--- config.mk ---
export PLATFORM = ihp-sg13g2
export DESIGN_NAME = tone_sweep_seq
export DESIGN_NICKNAME = d
export VERILOG_FILES = /design/src/rtl/tone_sweep_seq.sv
export SDC_FILE = /design/constraint.sdc
export NUM_CORES = 1
export LEC_CHECK = 0
export ABC_AREA = 1
export BUFFER_PORTS_ARGS = -buffer_cell sg13g2_buf_2
export CORE_ASPECT_RATIO = 0.7
export CORE_MARGIN = 20
export CORE_UTILIZATION = 45
export DETAILED_ROUTE_END_ITERATION = 8
export REMOVE_ABC_BUFFERS = 1
export SKIP_LAST_GASP = 1
export SLEW_MARGIN = 20
export SYNTH_ARGS = -nofsm -noshare
export SYNTH_HDL_FRONTEND = slang
export SYNTH_SLANG_ARGS = --single-unit
--- constraint.sdc ---
create_clock -name i_clk -period 3.33 [get_ports i_clk]
set_input_delay 0.333 -clock i_clk [delete_from_list [all_inputs] [get_ports i_clk]]
set_output_delay 0.333 -clock i_clk [all_outputs]
set_load 0.1 [all_outputs]
--- src/rtl/tone_sweep_seq.sv ---
// Frequency-sweep sequencer feeding audio_note: walks o_freq from a start to an
// end frequency in fixed steps at a programmable tick rate, with optional repeat passes.
module tone_sweep_seq #(
  parameter int FREQ_W   = 24,
  parameter int STEP_W   = 16,
  parameter int TICK_DIV = 12000,
  parameter int RATE_W   = 8
) (
  input  logic              i_clk,
  input  logic              i_rst_n,
  input  logic              i_start,
  input  logic              i_stop,
  input  logic [FREQ_W-1:0] i_start_freq,
  input  logic [FREQ_W-1:0] i_end_freq,
  input  logic [STEP_W-1:0] i_step,
  input  logic [RATE_W-1:0] i_rate,
  input  logic [3:0]        i_repeat,
  output logic [FREQ_W-1:0] o_freq,
  output logic              o_gate,
  output logic              o_busy,
  output logic              o_done
);
  localparam int PW = (TICK_DIV > 2) ? $clog2(TICK_DIV) : 1;

  typedef enum logic {IDLE, SWEEP} state_t;
  state_t state, state_nxt;

  logic [FREQ_W-1:0] freq, start_q, end_q, next_freq;
  logic [STEP_W-1:0] step_q;
  logic [RATE_W-1:0] rate_q, rcnt;
  logic [3:0]        rep;
  logic              dir_up, done;
  logic [PW-1:0]     presc;
  logic              accept, finish, tick, rate_wrap, step_evt, at_end;
  logic [FREQ_W:0]   sum, diff;

  assign tick      = (presc == PW'(TICK_DIV - 1));
  assign rate_wrap = (rcnt == rate_q - RATE_W'(1));
  assign step_evt  = (state == SWEEP) && tick && rate_wrap;
  assign at_end    = (freq == end_q);

  // One extra bit so a step past either rail clamps to the end value instead of wrapping.
  always_comb begin
    sum  = {1'b0, freq} + (FREQ_W+1)'(step_q);
    diff = {1'b0, freq} - (FREQ_W+1)'(step_q);
    next_freq = end_q;
    if (dir_up) begin
      if (sum <= {1'b0, end_q}) next_freq = sum[FREQ_W-1:0];
    end else begin
      if (!diff[FREQ_W] && diff >= {1'b0, end_q}) next_freq = diff[FREQ_W-1:0];
    end
  end

  always_comb begin
    state_nxt = state;
    accept    = 1'b0;
    finish    = 1'b0;
    case (state)
      IDLE: if (i_start && !i_stop) begin
        accept    = 1'b1;
        state_nxt = SWEEP;
      end
      SWEEP: if (i_stop) begin
        state_nxt = IDLE;
      end else if (step_evt && at_end && rep == 4'd0) begin
        finish    = 1'b1;
        state_nxt = IDLE;
      end
      default: state_nxt = IDLE;
    endcase
  end

  always_ff @(posedge i_clk) begin
    if (!i_rst_n) state <= IDLE;
    else          state <= state_nxt;
  end

  always_ff @(posedge i_clk) begin
    if (!i_rst_n) begin
      freq    <= '0;
      start_q <= '0;
      end_q   <= '0;
      step_q  <= '0;
      rate_q  <= '0;
      rep     <= '0;
      dir_up  <= 1'b0;
      presc   <= '0;
      rcnt    <= '0;
      done    <= 1'b0;
    end else begin
      done <= finish;
      if (accept) begin
        freq    <= i_start_freq;
        start_q <= i_start_freq;
        end_q   <= i_end_freq;
        step_q  <= (i_step == '0) ? STEP_W'(1) : i_step;
        rate_q  <= (i_rate == '0) ? RATE_W'(1) : i_rate;
        rep     <= i_repeat;
        dir_up  <= (i_end_freq >= i_start_freq);
        presc   <= '0;
        rcnt    <= '0;
      end else if (state == SWEEP && state_nxt == IDLE) begin
        // Abort or completion: outputs return to their idle values.
        freq  <= '0;
        presc <= '0;
        rcnt  <= '0;
        rep   <= '0;
      end else if (state == SWEEP) begin
        presc <= tick ? '0 : presc + PW'(1);
        if (tick) rcnt <= rate_wrap ? '0 : rcnt + RATE_W'(1);
        if (step_evt) begin
          if (!at_end) begin
            freq <= next_freq;
          end else if (rep != 4'd0) begin
            freq <= start_q;
            rep  <= rep - 4'd1;
          end
        end
      end
    end
  end

  assign o_freq = freq;
  assign o_gate = (state == SWEEP);
  assign o_busy = (state == SWEEP);
  assign o_done = done;
endmodule
==> results of run 1 <==
[state kept, by name, indices dropped and copies added, names as in the netlist]
register,flops
rep,4
step_q,16
o_done,1
rcnt,8
end_q,24
dir_up,1
start_q,24
o_busy,1
o_freq,24
rate_q,8
presc,14
[area by class of cell]
cell class / instances / area share (%)
Inverter: 178 / 4.49
Sequential cell: 125 / 27.5
Multi-Input combinational cell: 1127 / 46.6
Tie cell: 125 / 4.08
Timing Repair Buffer: 250 / 10.4
Clock inverter: 3 / 0.0734
Clock buffer: 49 / 6.76
[what timing repair did]
item | CTS | global route
setup buffers | 5 | 26
gates resized for setup | 2 | 41
endpoints found under the setup margin | 23 | 24
pin swaps | 1 | 36
[layer usage]
metal	global-route usage [%]	vias up
Metal5	0	-
Metal4	0.195	2
Metal3	17.9	248
Metal1	-	5557
Metal2	22.5	4800
[logic make-up (layout without fill, tap and decap cells)]
logic type      after synthesis  count (layout)  synth area share [%]
flops                       125             125                  32.7
xor+xnor                     69              69                  5.34
other cells                   1             125                0.0387
buf+inv                     259             480                  12.4
compound gates              296             296                  15.3
simple gates                762             762                  34.3
[metrics by stage]
step	hold slack [ns]	setup TNS [ns]	cell area (sq um)
6_report	0.131	0	22300
2_1_floorplan	0.279	-46.52	18300
3_3_place_gp	0.290	0	20300
4_1_cts	0.0996	0	21900
5_1_grt	0.0963	-5.08	22300
3_5_place_dp	0.293	-0.0597	20300
[worst paths after layout]
kind              start    endpoint  slack, ns
max           o_freq[1]   o_freq[6]       0.04
min          i_step[12]  step_q[12]       0.13
max reg2reg   o_freq[1]   o_freq[6]       0.04
min reg2reg  start_q[0]  start_q[0]       0.30
[Yosys cell counts]
cell / instances
nand2_1: 267
inv_1: 169
nand3_1: 141
a21oi_1: 135
nor2_1: 130
dfrbpq_1: 125
o21ai_1: 117
nand2_2: 69
xnor2_1: 45
buf_8: 40
nand2b_1: 37
nor3_1: 33
nor2b_1: 31
buf_1: 28
xor2_1: 24
a21oi_2: 22
a22oi_1: 16
nand4_1: 14
nor4_1: 13
buf_4: 9
nor2_2: 8
and2_1: 7
inv_2: 7
nand2b_2: 5
a21o_1: 4
dlygate4sd2_1: 3
nand3b_1: 3
a221oi_1: 2
inv_4: 2
or2_1: 2
buf_2: 1
nor3_2: 1
or3_1: 1
tiehi: 1
[power by group through the flow]
stage                     Clock (mW)  Combinational (mW)  Sequential [mW]
final                           2.04                1.89             2.24
after global routing            2.14                2.07             2.25
after CTS                       2.06                1.72             2.24
after detailed placement           0                1.70             2.25
after global placement             0                1.68             2.25
after floorplan                    0                1.04             2.36
[worst max-delay path, delay by kind of cell (launching register included)]
kind                      cells  cell delay (ns)
and+or+nand+nor              23             1.87
AOI/OAI and AO/OA             4             0.53
buffers and inverters         3             0.30
xor gates and xnor gates      2             0.26
DFF                           1             0.19
==> reports/qor.csv, run 1 <==
metric,value,unit
unrepaired setup endpoints after global routing,yes,
insertion delay to the later sink of the worst-skew pair,0.38,ns
Well Taps,0,
Metal4 Wirelength,1540,microns
H-tree levels,5,
"leading cell type in the layout, fill and taps excluded",nand2_1,
Sink Count,125,
I/O pins,107,
initial antenna violation count,0,
vias per cell,5.71,
Yosys Warn Count,1,
n_diodes,0,
Die X,284,microns
Cells after Synth,1512,
Worst setup SP type,flip-flop,
Place WS,-0.0193,ns
per-cell routed wire length,24.9,microns
starting density of the core,46.3,%
final WL,46300,microns
Final Max Slew Viols,0,
all-layer global routing usage,10.1,%
hpwl dp,37000,microns
Synth top area share,32.7,%
post-route clock period utilization,98.8,%
cell type with the largest total area after synthesis,dfrbpq_1,
crit path max-delay cell type,dfrbpq_2,
P_int,4.32,mW
setup ws final,0.0409,ns
Remaining DRCs,0,
Lkg Pwr,1250,nW
CTS root buf,buf_8,
fraction of layout instances using a drive strength above 1,17.7,%
Nets,1936,
clk_skew,0.0126,ns
WL Metal2,22600,microns
CTS Hold Buffers Added,0,
largest net degree at the start of global routing,17,
sequential area share after synthesis,32.7,%
Comb power frac,30.6,%
Clock power frac,33.1,%
crit path max fanout,5,
slew at the pin closest to its max-slew limit,0.411,ns
die area,0.0598,sq mm
Die Height,211,microns
RePlAce Congestion,0.537,
"commonest cells after routing, fill and taps aside","254 x nand2_1, 172 x inv_1, 141 x nand3_1, 134 x a21oi_1, 126 x nor2_1",
Register Area,0.00613,sq mm
Final Hold Viols,0,
Final ANT Viol Nets,0,
Mapped Avg Cell Area,12.4,sq um
hold depth,3,
final worst path period need,3.29,ns
Fmax achieved,0.304,GHz
vias in the first global route,10800,
Core Region,0.0405,sq mm
# placed instances,1774,
Metal3 wire len,22200,microns
global-route wire length before repair,70700,microns
CTS tree,done,
violated checks,max-fanout violations,
final setup fails,0,
Reg power frac,36.3,%
"Reg clk slew, reported paths",0.03,ns
Max stage delay on crit path,0.19,ns
max cap viols,0,
final core utilization,55.0,%
critical path class,reg2reg,
run status,"finished, violations left",
Tot Pwr,6.17,mW
Worst EP arrival,3.54,ns
CTS Buffer Depth,3,
post-synth cell types,34,
Pre-antenna DRT Iters,5,
relative slew slack,83.6,%
Worst Path Required,3.58,ns
max-fanout violation count,1,
Buffers on Ports,106,
via count,10600,
Synth Cell Area,0.0187,sq mm
GRT Residual Overflow,0,
"Area growth, synth to finish",18.7,%
filler cell count,2436,
register bit total from synthesis,125,
CTS buffer count,49,
R2R cell count,32,
Iteration-0 DRC Markers,484,
cell mode on critical path,nand2_1,
Cell Rows,44,
Min-Delay Path Class,in2reg,
Synth area leaders,"dfrbpq_1 33%, nand2_1 10%, nand3_1 6.8%, a21oi_1 6.5%, o21ai_1 5.7%",
top routing layer used,Metal5,
crit end category,flip-flop,
maximum VDD drop,0.00769,V
NetSw,1.85,mW
Power Density,277,mW/mm^2
Multi-input gate area,0.0104,sq mm
switching share of power,30.0,%
Post-Layout Cell Count,1857,
Note: power is estimated with default switching activity, not from simulation.
==> run 2, diff against run 1 <==
--- a/config.mk
+++ b/config.mk
@@ -9,7 +9,7 @@
 export BUFFER_PORTS_ARGS = -buffer_cell sg13g2_buf_2
 export CORE_ASPECT_RATIO = 0.7
 export CORE_MARGIN = 20
-export CORE_UTILIZATION = 45
+export CORE_UTILIZATION = 30
 export DETAILED_ROUTE_END_ITERATION = 8
 export REMOVE_ABC_BUFFERS = 1
 export SKIP_LAST_GASP = 1
==> run 2 against run 1 <==
Net effect: the run ends with max-fanout violations, negative setup slack unresolved; clock-buffer cell count stayed put; largest cell class unchanged; worst setup slack worse by 0.045 ns; register-to-register slack got worse by 0.04 ns; non-clock buffer count increased by 21; sequential power is essentially flat; cell count rose by 1.1%; design area up 4.4%; combinational power is 7% higher; critical path depth up 3; wire length rose by 8.2%.
==> reports/qor.csv, run 2 (synthesis gave the netlist of run 1 again) <==
metric,value,unit
run status,"finished, violations left",
violated checks,"max-fanout violations, negative setup slack",
H-tree levels,5,
Remaining DRCs,0,
via count,10800,
CTS root buf,buf_16,
I/O pins,107,
per-cell routed wire length,26.7,microns
Nets,1957,
"commonest cells after routing, fill and taps aside","244 x nand2_1, 170 x inv_1, 141 x nand3_1, 134 x buf_1, 129 x a21oi_1",
Multi-input gate area,0.0105,sq mm
Well Taps,0,
Die X,339,microns
post-route clock period utilization,100,%
insertion delay to the later sink of the worst-skew pair,0.30,ns
setup ws final,-0.00401,ns
crit path max-delay cell type,dfrbpq_2,
Lkg Pwr,2470,nW
Final Hold Viols,0,
RePlAce Congestion,0.526,
Fmax achieved,0.300,GHz
Final Max Slew Viols,0,
CTS tree,done,
crit path max fanout,7,
Worst setup SP type,flip-flop,
unrepaired setup endpoints after global routing,yes,
vias per cell,5.75,
Worst EP arrival,3.51,ns
fraction of layout instances using a drive strength above 1,18.3,%
final instance area,0.0232,sq mm
"Area growth, synth to finish",23.9,%
starting density of the core,30.8,%
filler cell count,4032,
initial antenna violation count,0,
Min-Delay Path Class,in2reg,
Max stage delay on crit path,0.18,ns
vias in the first global route,11100,
largest net degree at the start of global routing,17,
global-route wire length before repair,74300,microns
Buffers on Ports,106,
clk_skew,0.0214,ns
setup TNS,-0.00401,ns
max-fanout violation count,1,
Die Height,249,microns
crit end category,flip-flop,
CTS Buffer Depth,3,
final setup fails,1,
relative slew slack,85.3,%
Worst Path Required,3.50,ns
"leading cell type in the layout, fill and taps excluded",nand2_1,
cell mode on critical path,nand2_2,
all-layer global routing usage,7.61,%
hpwl dp,39900,microns
Cell Rows,54,
max cap viols,0,
Core Region,0.0609,sq mm
Sink Count,125,
Final ANT Viol Nets,0,
"Reg clk slew, reported paths",0.02,ns
Power Density,307,mW/mm^2
GRT Residual Overflow,0,
Pre-antenna DRT Iters,4,
maximum VDD drop,0.00736,V
final WL,50100,microns
slew at the pin closest to its max-slew limit,0.369,ns
die area,0.0844,sq mm
Register Area,0.00613,sq mm
Placed Area,0.0202,sq mm
n_diodes,0,
critical path class,reg2reg,
CTS buffer count,49,
final worst path period need,3.33,ns
Iteration-0 DRC Markers,587,
[run 2: changes by cell type in the layout (fill, tap and decap cells not counted), moves of 4 or more]
cell	delta
buf_16	+34
nand2_2	+10
a21oi_1	-5
buf_1	+26
buf_8	-32
nand2_1	-10
buf_4	-4
a21oi_2	+5
[run 2: path summary, 6_finish.rpt]
path / start / end / slack (ns) / cells past startpoint
hold reg to reg: start_q[10] / start_q[10] / 0.30 / 2
setup / recovery: step_q[1] / o_freq[12] / -0.004 / 35
hold / removal: i_rate[7] / rate_q[7] / 0.21 / 3
setup reg to reg: step_q[1] / o_freq[12] / -0.004 / 35
[run 2: cell type report]
cell class                      instances  area share (%)
Clock inverter                          3          0.0703
Tie cell                              125            3.91
Inverter                              178            4.32
Sequential cell                       125            26.4
Clock buffer                           49            9.57
Timing Repair Buffer                  271            10.7
Multi-Input combinational cell       1127            45.0
[run 2: worst max-delay path: cells and delay by family (launching register included)]
| family | cells | cell delay, ns |
|---|---|---|
| AOI/OAI and AO/OA | 3 | 0.31 |
| xor gates and xnor gates | 2 | 0.29 |
| DFF | 1 | 0.18 |
| buffers and inverters | 5 | 0.53 |
| and+or+nand+nor | 25 | 1.88 |
[run 2: repair_timing]
action                     in CTS  in global routing
setup buffers                   8                 44
setup endpoints to repair      23                 24
resized for setup               6                 63
hold buffers                    0                  0
pin swaps                       4                 56
[run 2: metrics by stage]
step | instances | total power [mW] | hold slack, ns | setup slack, ns | util (%)
final | 1878 | 7.14 | 0.212 | -0.00401 | 38.1
after global routing | 1878 | 7.43 | 0.138 | -0.195 | 38.1
after CTS | 1834 | 6.90 | 0.161 | 0.00964 | 37.0
after global placement | 1774 | 3.95 | 0.290 | -0.144 | 33.2
after floorplan | 1555 | 3.40 | 0.279 | -0.782 | -
after detailed placement | 1774 | 3.98 | 0.294 | -0.252 | 33.2
[run 2: metal layers]
layer	track usage (%)	part of all wire (%)	routed length [microns]	vias up
Metal3	14.4	51	25500	263
Metal1	-	-	-	5600
Metal2	16.1	46	23200	4938
Metal4	0.0204	2.9	1450	2
Metal5	0	0.020	10	-
[run 2: power by group]
| group | internal, mW | switching (mW) |
|---|---|---|
| Clock | 2.13 | 0.732 |
| Combinational | 0.802 | 1.22 |
| Sequential | 2.16 | 0.0902 |
